[src/rtl/mmul_pkg.sv]
// Shared types for the matrix-multiply sequencer: data word width and controller state encoding.
package mmul_pkg;

  localparam int WORD_W = 32;

  typedef logic [WORD_W-1:0] word_t;

  typedef enum logic [1:0] {
    IDLE = 2'd0,
    KICK = 2'd1,
    RUN  = 2'd2,
    DONE = 2'd3
  } state_e;

endpackage

[src/rtl/mmul_seq_if.sv]
// Source-memory, multiplier-FIFO and result-sink signals of mmul_seq, seen from the sequencer (master)
// and from its environment (slave).
interface mmul_seq_if
  import mmul_pkg::*;
#(
  parameter int AW = 3
) ();

  logic [AW-1:0] src_addr;
  logic          src_rd_en;
  word_t         src_a_data;
  word_t         src_b_data;

  logic          fA_write_ready;
  logic          fB_write_ready;
  logic          fC_read_ready;
  logic          fA_write_enable;
  logic          fB_write_enable;
  logic          fC_read_enable;
  word_t         fA_write_data;
  word_t         fB_write_data;
  word_t         fC_read_data;

  logic [AW-1:0] dst_addr;
  logic          dst_wr_en;
  word_t         dst_wr_data;

  modport master (
    output src_addr, src_rd_en,
    input  src_a_data, src_b_data,
    input  fA_write_ready, fB_write_ready, fC_read_ready,
    output fA_write_enable, fB_write_enable, fC_read_enable,
    output fA_write_data, fB_write_data,
    input  fC_read_data,
    output dst_addr, dst_wr_en, dst_wr_data
  );

  modport slave (
    input  src_addr, src_rd_en,
    output src_a_data, src_b_data,
    output fA_write_ready, fB_write_ready, fC_read_ready,
    input  fA_write_enable, fB_write_enable, fC_read_enable,
    input  fA_write_data, fB_write_data,
    output fC_read_data,
    input  dst_addr, dst_wr_en, dst_wr_data
  );

endinterface

[src/rtl/mmul_seq_loader.sv]
// Load engine: reads A/B pairs from source memory into a one-entry hold register and pushes each
// pair into the A and B FIFOs together, only when both report ready.
module mmul_seq_loader
  import mmul_pkg::*;
#(
  parameter int ORDER = 64,
  parameter int AW    = $clog2(ORDER*ORDER+1)
) (
  input  logic          CLK,
  input  logic          RST,
  input  logic          clr_i,
  input  logic          run_i,
  output logic          src_rd_en_o,
  output logic [AW-1:0] src_addr_o,
  input  word_t         src_a_data_i,
  input  word_t         src_b_data_i,
  input  logic          fA_write_ready_i,
  input  logic          fB_write_ready_i,
  output logic          fA_write_enable_o,
  output logic          fB_write_enable_o,
  output word_t         fA_write_data_o,
  output word_t         fB_write_data_o,
  output logic [AW-1:0] wr_cnt_o
);

  localparam logic [AW-1:0] N_WORDS = AW'(ORDER*ORDER);

  logic [AW-1:0] rd_cnt_q, rd_cnt_d;
  logic [AW-1:0] wr_cnt_q, wr_cnt_d;
  logic          pend_q, pend_d;
  logic          hold_vld_q, hold_vld_d;
  word_t         hold_a_q, hold_a_d;
  word_t         hold_b_q, hold_b_d;
  logic          pop;
  logic          rd;

  // A read in flight owns the hold slot, so a returning pair always has somewhere to land.
  assign pop = run_i && hold_vld_q && fA_write_ready_i && fB_write_ready_i;
  assign rd  = run_i && (rd_cnt_q < N_WORDS) && !pend_q && (!hold_vld_q || pop);

  always_comb begin
    rd_cnt_d   = rd_cnt_q;
    wr_cnt_d   = wr_cnt_q;
    pend_d     = pend_q;
    hold_vld_d = hold_vld_q;
    hold_a_d   = hold_a_q;
    hold_b_d   = hold_b_q;
    if (clr_i) begin
      rd_cnt_d   = '0;
      wr_cnt_d   = '0;
      pend_d     = 1'b0;
      hold_vld_d = 1'b0;
    end else begin
      pend_d = rd;
      if (rd) rd_cnt_d = rd_cnt_q + 1'b1;
      if (pop) begin
        hold_vld_d = 1'b0;
        wr_cnt_d   = wr_cnt_q + 1'b1;
      end
      if (pend_q) begin
        hold_vld_d = 1'b1;
        hold_a_d   = src_a_data_i;
        hold_b_d   = src_b_data_i;
      end
    end
  end

  always_ff @(posedge CLK or negedge RST) begin
    if (!RST) begin
      rd_cnt_q   <= '0;
      wr_cnt_q   <= '0;
      pend_q     <= 1'b0;
      hold_vld_q <= 1'b0;
      hold_a_q   <= '0;
      hold_b_q   <= '0;
    end else begin
      rd_cnt_q   <= rd_cnt_d;
      wr_cnt_q   <= wr_cnt_d;
      pend_q     <= pend_d;
      hold_vld_q <= hold_vld_d;
      hold_a_q   <= hold_a_d;
      hold_b_q   <= hold_b_d;
    end
  end

  assign src_rd_en_o       = rd;
  assign src_addr_o        = rd ? rd_cnt_q : '0;
  assign fA_write_enable_o = pop;
  assign fB_write_enable_o = pop;
  assign fA_write_data_o   = pop ? hold_a_q : '0;
  assign fB_write_data_o   = pop ? hold_b_q : '0;
  assign wr_cnt_o          = wr_cnt_q;

endmodule

[src/rtl/mmul_seq.sv]
// Matrix-multiply job sequencer: kicks the multiplier, feeds A/B, drains C to the sink.
// Define MMUL_SEQ_CHECKSUM_EN to build the running checksum of drained C words.
//   state | meaning
//   IDLE  | waiting for first START
//   KICK  | one-cycle m_START pulse
//   RUN   | load and drain engines active
//   DONE  | job complete, results and checksum held
module mmul_seq
  import mmul_pkg::*;
#(
  parameter int ORDER = 64,
  parameter int AW    = $clog2(ORDER*ORDER+1)
) (
  input  logic        CLK,
  input  logic        RST,
  input  logic        START,
  output logic        Busy,
  output logic        Done,
  output logic        m_START,
  output word_t       checksum,
  mmul_seq_if.master  bus
);

  localparam logic [AW-1:0] N_WORDS = AW'(ORDER*ORDER);

  state_e        state_q, state_d;
  logic [AW-1:0] rd_c_q, rd_c_d;
  logic [AW-1:0] wr_cnt;
  logic          start_acc;
  logic          run;
  logic          drain;

  assign start_acc = START && ((state_q == IDLE) || (state_q == DONE));
  assign run       = (state_q == RUN);
  assign drain     = run && (rd_c_q < N_WORDS) && bus.fC_read_ready;

  always_comb begin
    state_d = state_q;
    case (state_q)
      IDLE, DONE: if (start_acc) state_d = KICK;
      KICK:       state_d = RUN;
      RUN:        if ((wr_cnt == N_WORDS) && (rd_c_q == N_WORDS)) state_d = DONE;
      default:    state_d = IDLE;
    endcase
  end

  always_comb begin
    rd_c_d = rd_c_q;
    if (start_acc)  rd_c_d = '0;
    else if (drain) rd_c_d = rd_c_q + 1'b1;
  end

  always_ff @(posedge CLK or negedge RST) begin
    if (!RST) begin
      state_q <= IDLE;
      rd_c_q  <= '0;
    end else begin
      state_q <= state_d;
      rd_c_q  <= rd_c_d;
    end
  end

  mmul_seq_loader #(
    .ORDER (ORDER),
    .AW    (AW)
  ) u_loader (
    .CLK               (CLK),
    .RST               (RST),
    .clr_i             (start_acc),
    .run_i             (run),
    .src_rd_en_o       (bus.src_rd_en),
    .src_addr_o        (bus.src_addr),
    .src_a_data_i      (bus.src_a_data),
    .src_b_data_i      (bus.src_b_data),
    .fA_write_ready_i  (bus.fA_write_ready),
    .fB_write_ready_i  (bus.fB_write_ready),
    .fA_write_enable_o (bus.fA_write_enable),
    .fB_write_enable_o (bus.fB_write_enable),
    .fA_write_data_o   (bus.fA_write_data),
    .fB_write_data_o   (bus.fB_write_data),
    .wr_cnt_o          (wr_cnt)
  );

  assign bus.fC_read_enable = drain;
  assign bus.dst_wr_en      = drain;
  assign bus.dst_addr       = drain ? rd_c_q : '0;
  assign bus.dst_wr_data    = drain ? bus.fC_read_data : '0;

  assign Busy    = (state_q == KICK) || (state_q == RUN);
  assign Done    = (state_q == DONE);
  assign m_START = (state_q == KICK);

`ifdef MMUL_SEQ_CHECKSUM_EN
  word_t sum_q, sum_d;

  always_comb begin
    sum_d = sum_q;
    if (start_acc)  sum_d = '0;
    else if (drain) sum_d = sum_q + bus.fC_read_data;
  end

  always_ff @(posedge CLK or negedge RST) begin
    if (!RST) sum_q <= '0;
    else      sum_q <= sum_d;
  end

  assign checksum = sum_q;
`else
  assign checksum = '0;
`endif

endmodule

[src/flat_wrapper.sv]
// flat-port wrapper written by rule: the top's interface ports become plain ports
module mmul_seq_flat import mmul_pkg::*;
#(
  parameter int ORDER = 64,
  parameter int AW    = $clog2(ORDER*ORDER+1)
)
  (CLK, RST, START, Busy, Done, m_START, checksum, bus_src_addr, bus_src_rd_en, bus_src_a_data, bus_src_b_data, bus_fA_write_ready, bus_fB_write_ready, bus_fC_read_ready, bus_fA_write_enable, bus_fB_write_enable, bus_fC_read_enable, bus_fA_write_data, bus_fB_write_data, bus_fC_read_data, bus_dst_addr, bus_dst_wr_en, bus_dst_wr_data);
  mmul_seq_if #(.AW(AW)) bus_i ();
  input  logic CLK;
  input  logic RST;
  input  logic START;
  output logic Busy;
  output logic Done;
  output logic m_START;
  output word_t checksum;
  output wire logic [$bits(bus_i.src_addr)-1:0] bus_src_addr;
  output wire logic [$bits(bus_i.src_rd_en)-1:0] bus_src_rd_en;
  input wire logic [$bits(bus_i.src_a_data)-1:0] bus_src_a_data;
  input wire logic [$bits(bus_i.src_b_data)-1:0] bus_src_b_data;
  input wire logic [$bits(bus_i.fA_write_ready)-1:0] bus_fA_write_ready;
  input wire logic [$bits(bus_i.fB_write_ready)-1:0] bus_fB_write_ready;
  input wire logic [$bits(bus_i.fC_read_ready)-1:0] bus_fC_read_ready;
  output wire logic [$bits(bus_i.fA_write_enable)-1:0] bus_fA_write_enable;
  output wire logic [$bits(bus_i.fB_write_enable)-1:0] bus_fB_write_enable;
  output wire logic [$bits(bus_i.fC_read_enable)-1:0] bus_fC_read_enable;
  output wire logic [$bits(bus_i.fA_write_data)-1:0] bus_fA_write_data;
  output wire logic [$bits(bus_i.fB_write_data)-1:0] bus_fB_write_data;
  input wire logic [$bits(bus_i.fC_read_data)-1:0] bus_fC_read_data;
  output wire logic [$bits(bus_i.dst_addr)-1:0] bus_dst_addr;
  output wire logic [$bits(bus_i.dst_wr_en)-1:0] bus_dst_wr_en;
  output wire logic [$bits(bus_i.dst_wr_data)-1:0] bus_dst_wr_data;
  assign bus_src_addr = bus_i.src_addr;
  assign bus_src_rd_en = bus_i.src_rd_en;
  assign bus_i.src_a_data = bus_src_a_data;
  assign bus_i.src_b_data = bus_src_b_data;
  assign bus_i.fA_write_ready = bus_fA_write_ready;
  assign bus_i.fB_write_ready = bus_fB_write_ready;
  assign bus_i.fC_read_ready = bus_fC_read_ready;
  assign bus_fA_write_enable = bus_i.fA_write_enable;
  assign bus_fB_write_enable = bus_i.fB_write_enable;
  assign bus_fC_read_enable = bus_i.fC_read_enable;
  assign bus_fA_write_data = bus_i.fA_write_data;
  assign bus_fB_write_data = bus_i.fB_write_data;
  assign bus_i.fC_read_data = bus_fC_read_data;
  assign bus_dst_addr = bus_i.dst_addr;
  assign bus_dst_wr_en = bus_i.dst_wr_en;
  assign bus_dst_wr_data = bus_i.dst_wr_data;
  mmul_seq #(.ORDER(ORDER), .AW(AW)) u_core (.CLK(CLK), .RST(RST), .START(START), .Busy(Busy), .Done(Done), .m_START(m_START), .checksum(checksum), .bus(bus_i));
endmodule
[config.mk]
export PLATFORM = asap7
export DESIGN_NAME = mmul_seq_flat
export DESIGN_NICKNAME = d
export VERILOG_FILES = /design/src/rtl/mmul_pkg.sv /design/src/rtl/mmul_seq_if.sv /design/src/rtl/mmul_seq_loader.sv /design/src/rtl/mmul_seq.sv /design/src/flat_wrapper.sv
export SDC_FILE = /design/constraint.sdc
export NUM_CORES = 1
export LEC_CHECK = 0
export BUFFER_PORTS_ARGS = -buffer_cell BUFx2_ASAP7_75t_R
export CAP_MARGIN = 30
export CORE_MARGIN = 2
export CORE_UTILIZATION = 55
export CORNER = TC
export DETAILED_ROUTE_END_ITERATION = 10
export PLACE_DENSITY = 0.85
export SLEW_MARGIN = 10
export SYNTH_ARGS = -nofsm -noshare
export SYNTH_HDL_FRONTEND = slang
export SYNTH_SLANG_ARGS = --single-unit
[constraint.sdc]
# times in ps, capacitances in fF
create_clock -name CLK -period 650 [get_ports CLK]
set_clock_uncertainty 20 [all_clocks]
set_input_delay 130 -clock CLK [delete_from_list [all_inputs] [get_ports CLK]]
set_output_delay 130 -clock CLK [all_outputs]
set_load 2 [all_outputs]
==> reports/summary.txt, run 1 <==
status: finished, final reports clean
critical setup path kind: register to output pin
first-pass GRT wire length: 3325 microns
worst IR drop on VDD: 0.002518 V
effective utilization at floorplan: 56.42%
routability congestion estimate from global placement: 0.5642
Max-cap violations: 0
M2 capacity usage during global routing: 19.69%
yosys synthesis warning count: 1
cell chosen for the clock root: BUFx4
count of instances resized after the clock tree is built: 0
total iterations of the first detailed-routing run: 3
# DRC: 0
core box area: 156.9 sq um
chip width: 16.69 microns
number of endpoints with negative hold slack in the final report: 0
peak-usage layer in the global routing report: M2
antenna diode count: 0
unrepaired setup endpoints after global routing: no
GR Layer Usage M4: 3.273%
Static Leakage: 80.00 nW
GR M3 Demand/Resource: 16.83%
number of core rows: 46
number of buffers inserted during clock tree synthesis: 9
post-DP HPWL: 1757 microns
clock transition time at the flip-flop clock pins of the worst setup and hold paths: 29 ps
global-route usage over all layers: 9.274%
routed via count divided by cell count: 6.606
gr ovfl total: 0
number of buffers inserted for hold repair after clock tree synthesis: 0
Max-Slew Margin vs Limit: 27.53%
maximum number of pins on one net before global-route repair: 128
total wire length after detailed routing: 2222 microns
Avg Synthesized Cell Area: 0.1405 sq um
max-slew violation total from the final report: 0
layout net count: 1040
cell accounting for the most synthesized area: DFFASRHQNx1
Max Fanout on Critical Path: 53
total power divided by cell area: 6903 nW/um^2
CTS tree: done
post-CTS setup repair buffer count: 0
most frequent cells in the layout: BUFx2 (229), NOR2x1 (149), DFFASRHQNx1 (107), TIEHIx1 (107), AO21x1 (51)
Gate Count Post-Synth: 630
Port Buffers: 229
share of synthesized area occupied by flip-flops and latches: 45.81%
Critical Path End Type: output pin
Req. time, crit path: 500 ps
distinct cell type count of the synthesized netlist: 35
post-layout minimum cycle time: 552.6 ps
Least-Margin Pin Slew: 231.9 ps
critical path data arrival time: 403 ps
most common library cell in the layout ignoring fill and taps: BUFx2
cell area after technology mapping: 88.54 sq um
number of register bits inferred by synthesis: 107
Overall Power: 0.7565 mW
vias in the first global route: 6110
insertion delay of the later-clocked pin in the worst-skew pair: 67 ps
synth top area cells: DFFASRHQNx1 (46%), NOR2x1 (15%), AO21x1 (5.0%), BUFx2 (5.0%), AND2x2 (4.7%)
register share of total power: 42.9%
clk sink count: 107
power spent charging and discharging nets: 0.3006 mW
number of H-tree levels: 3
accumulated negative setup slack: 0 ps
Internal Power: 0.4558 mW
portion of synthesized cell area occupied by the leading cell type: 45.81%
maximum number of buffers from clock root to sink: 2
startpoint class of the critical path: register
Die Footprint: 278.5 sq um
switching part of the total: 39.74%
Gate power share: 43.3%
max frequency: 1810 MHz
I/O pin count: 264
floorplan die height: 16.69 microns
clock share of power: 13.7%
post-detailed-route wirelength per cell: 2.149 microns
Area growth, synth to finish: 23.76%
layout cell share with drive strength beyond 1: 38.22%
Iteration-0 DRC Markers: 208
total via count in the routed design: 6831
final setup violating endpoints: 0
path type of the worst min-delay path: register to register
part of the cycle the worst path needs: 85.01%
Post-DRT Antenna Nets: 0
[state kept, by name, summed over array words and instances (netlist names)]
signal and flops:
u_core.rd_c_q 13, u_core.state_q 2, u_core.u_loader.hold_a_q 32, u_core.u_loader.hold_b_q 32, u_core.u_loader.hold_vld_q 1, u_core.u_loader.pend_q 1, u_core.u_loader.rd_cnt_q 13, u_core.u_loader.wr_cnt_o 13
[power by group through the flow]
stage	sequential (mW)	clock [mW]	combinational [mW]
floorplan	0.317	0	0.304
CTS	0.325	0.106	0.328
detailed placement	0.330	0	0.327
global placement	0.330	0	0.322
finish	0.325	0.104	0.328
global route	0.329	0.111	0.344
[layer usage]
metal	up-vias	wire length, microns	share of wire [%]
M1	2514	-	-
M2	3529	722	32
M3	589	973	44
M4	199	284	13
M5	0	241	11
M6	0	0	0
M7	-	0	0
[synthesized netlist by cell type]
cell,instances
NOR2x1,149
DFFASRHQNx1,107
BUFx2,61
AO21x1,51
AND2x2,48
AO21x2,30
INVx1,28
OR3x1,19
OAI21x1,17
OR4x1,15
AND3x1,11
AND4x1,11
OA21x2,8
OR5x1,8
BUFx6f,7
OA211x2,7
OR2x2,7
NAND2x1,6
AND5x1,5
AOI21x1,5
BUFx3,5
NOR3x1,5
BUFx12f,4
AOI211x1,2
BUFx4f,2
INVx2,2
XNOR2x2,2
AO31x2,1
INVx3,1
OA31x2,1
OAI22x1,1
TIEHIx1,1
TIELOx1,1
XNOR2x1,1
XOR2x2,1
[worst paths after layout]
check                                  start                     endpoint  slack, ps  cells after the start
setup / recovery           u_core.state_q[0]        bus_fB_write_data[27]         97                      5
hold / removal             u_core.rd_c_q[12]            u_core.rd_c_q[12]         38                      1
setup reg to reg           u_core.state_q[1]  u_core.u_loader.hold_b_q[9]        256                      6
hold reg to reg            u_core.rd_c_q[12]            u_core.rd_c_q[12]         38                      1
max in group asynchronous                RST  u_core.u_loader.wr_cnt_o[4]        439                      2
min in group asynchronous                RST  u_core.u_loader.hold_b_q[7]         50                      1
[worst max-delay path, cell delays in order (launching register included)]
cell and delay, ps:
DFFASRHQNx1 97, INVx2 30, OR4x1 26, BUFx3 76, NOR2x1 36, BUFx2 33
[per-stage QoR]
step	setup slack [ps]	cells	hold WS (ps)	cell area, sq um	util (%)
2_1_floorplan	213.0	769	36.46	94.62	-
3_3_place_gp	147.5	1018	38.64	107.5	68.50
3_5_place_dp	137.8	1019	39.04	107.9	68.78
4_1_cts	111.8	1034	37.94	109.6	69.83
5_1_grt	87.16	1034	40.21	109.6	69.83
6_report	97.42	1034	37.64	109.6	69.83
[layout make-up]
class / count / area, sq um
Fill cell: 866 / 47.36
Sequential cell: 107 / 40.56
Multi-Input combinational cell: 411 / 39.29
Timing Repair Buffer: 237 / 17.82
Tie cell: 141 / 6.167
Tap cell: 92 / 2.683
Inverter: 31 / 1.414
Clock buffer: 12 / 1.400
Clock inverter: 3 / 0.2479
[cells by family after synthesis]
logic type	count (synthesis)	share of synthesized area (%)
DFF	107	45.81
other	2	0.09880
buffers and inverters	110	9.715
and+or+nand+nor	284	29.33
xor gates and xnor gates	4	0.7410
AOI/OAI and AO/OA	123	14.31
Power figures use the tool's default switching activity.
==> run 2: changes to the inputs <==
Settings changed: CORE_UTILIZATION 55 to 40, PLACE_DENSITY 0.85 to 0.65.
==> reports/summary.txt, run 2 (same netlist as run 1, synthesis figures left out) <==
Least-Margin Pin Slew: 203.5 ps
area of placed instances: 108.9 sq um
number of H-tree levels: 3
number of endpoints with negative hold slack in the final report: 0
clock transition time at the flip-flop clock pins of the worst setup and hold paths: 31 ps
max frequency: 1855 MHz
accumulated negative setup slack: 0 ps
Req. time, crit path: 500 ps
Die Footprint: 356.4 sq um
cell chosen for the clock root: BUFx4
# DRC: 0
Post-DRT Antenna Nets: 0
max-slew violation total from the final report: 0
fin worst setup slack: 111.1 ps
clock share of power: 13.5%
unrepaired setup endpoints after global routing: no
Static Leakage: 80.80 nW
most common library cell in the layout ignoring fill and taps: BUFx2
I/O pin count: 264
total via count in the routed design: 6646
reg2reg end: u_core.u_loader.hold_b_q[1]
Max-Slew Margin vs Limit: 36.39%
layout net count: 1042
antenna diode count: 0
top flop regs: u_core.u_loader.hold_a_q x32, u_core.u_loader.hold_b_q x32
number of buffers inserted for hold repair after clock tree synthesis: 0
Max Fanout on Critical Path: 63
Iteration-0 DRC Markers: 178
Overall Power: 0.7530 mW
Gate power share: 43.5%
non-filler cells, final: 1053
worst slack at placement: 153.6 ps
total power divided by cell area: 6800 nW/um^2
first-pass GRT wire length: 3437 microns
effective utilization at floorplan: 41.04%
number of buffers inserted during clock tree synthesis: 9
Critical Path End Type: output pin
register share of total power: 43.0%
Area growth, synth to finish: 25.06%
maximum number of buffers from clock root to sink: 2
Max-cap violations: 0
final setup violating endpoints: 0
insertion delay of the later-clocked pin in the worst-skew pair: 68 ps
post-DP HPWL: 1765 microns
total iterations of the first detailed-routing run: 3
final instance area: 110.7 sq um
vias in the first global route: 6085
critical path data arrival time: 389 ps
core box area: 215.7 sq um
global-route usage over all layers: 7.432%
post-CTS setup repair buffer count: 0
post-detailed-route wirelength per cell: 2.138 microns
Internal Power: 0.4501 mW
maximum number of pins on one net before global-route repair: 64
startpoint class of the critical path: register
worst-case reg-to-reg path depth: 5
most frequent cells in the layout: BUFx2 (229), NOR2x1 (149), DFFASRHQNx1 (107), TIEHIx1 (107), AO21x1 (51)
count of instances resized after the clock tree is built: 0
switching part of the total: 40.22%
post-layout minimum cycle time: 538.9 ps
placed cells: 1037
status: finished, final reports clean
routability congestion estimate from global placement: 0.5613
critical setup path kind: register to output pin
part of the cycle the worst path needs: 82.91%
power spent charging and discharging nets: 0.3029 mW
Sequential cell area: 40.56 sq um
total wire length after detailed routing: 2251 microns
clk sink count: 107
layout cell share with drive strength beyond 1: 38.41%
area of combinational cells with multiple inputs: 39.29 sq um
path type of the worst min-delay path: primary input to async pin
CTS tree: done
chip width: 18.88 microns
worst flop-to-flop path startpoint: u_core.state_q[1]
filler cell count: 1184
end of the critical path: bus_fA_write_data[8]
worst IR drop on VDD: 0.001985 V
floorplan die height: 18.88 microns
Port Buffers: 229
gr ovfl total: 0
worst reg-to-reg setup slack: 237 ps
number of core rows: 54
routed via count divided by cell count: 6.311
first element of the critical path: u_core.state_q[0]
-- run 2: power groups by stage --
stage               combinational (mW)  sequential, mW  clock (mW)
floorplan                        0.304           0.317           0
global placement                 0.324           0.330           0
detailed placement               0.329           0.330           0
CTS                              0.330           0.324       0.104
global route                     0.347           0.329       0.110
finish                           0.328           0.324       0.102
-- run 2: cell type report --
class | instances | area share [%]
flip-flops and latches | 107 | 36.63
multi-input cells | 411 | 35.48
repair buffers | 239 | 16.56
tie cells | 141 | 5.569
well taps | 108 | 2.844
inverters | 31 | 1.277
clock buffers | 11 | 1.053
clock inverters | 5 | 0.5793
-- run 2: worst min path at each step --
stage | startpoint | endpoint | cells past startpoint
4_1_cts | RST | u_core.u_loader.hold_b_q[7] | 1
5_1_grt | RST | u_core.u_loader.hold_b_q[7] | 1
3_5_place_dp | u_core.u_loader.rd_cnt_q[12] | u_core.u_loader.rd_cnt_q[12] | 1
2_1_floorplan | u_core.rd_c_q[12] | u_core.rd_c_q[12] | 1
3_3_place_gp | u_core.rd_c_q[12] | u_core.rd_c_q[12] | 1
6_report | RST | u_core.u_loader.hold_b_q[7] | 1
-- run 2: layer usage --
metal	wire (microns)	part of all wire [%]	global-route usage [%]	vias to the layer above
M1	-	-	-	2520
M7	0	0	0	-
M3	919	41	12.27	452
M5	223	9.9	4.685	0
M2	892	40	17.01	3494
M4	216	9.6	3.154	180
M6	0	0	0	0
-- run 2: stage by stage --
step / hold slack [ps] / utilization, %
after global routing: 20.85 / 51.33
after floorplan: 36.46 / -
after global placement: 38.92 / 50.14
after CTS: 25.07 / 51.33
after detailed placement: 40.55 / 50.49
final: 28.44 / 51.33
-- run 2: critical path, stage by stage (launching register included) --
cell and delay [ps]:
DFFASRHQNx1 96, INVx2 28, OR4x1 52, BUFx6f 37, NOR2x1 25, BUFx2 28
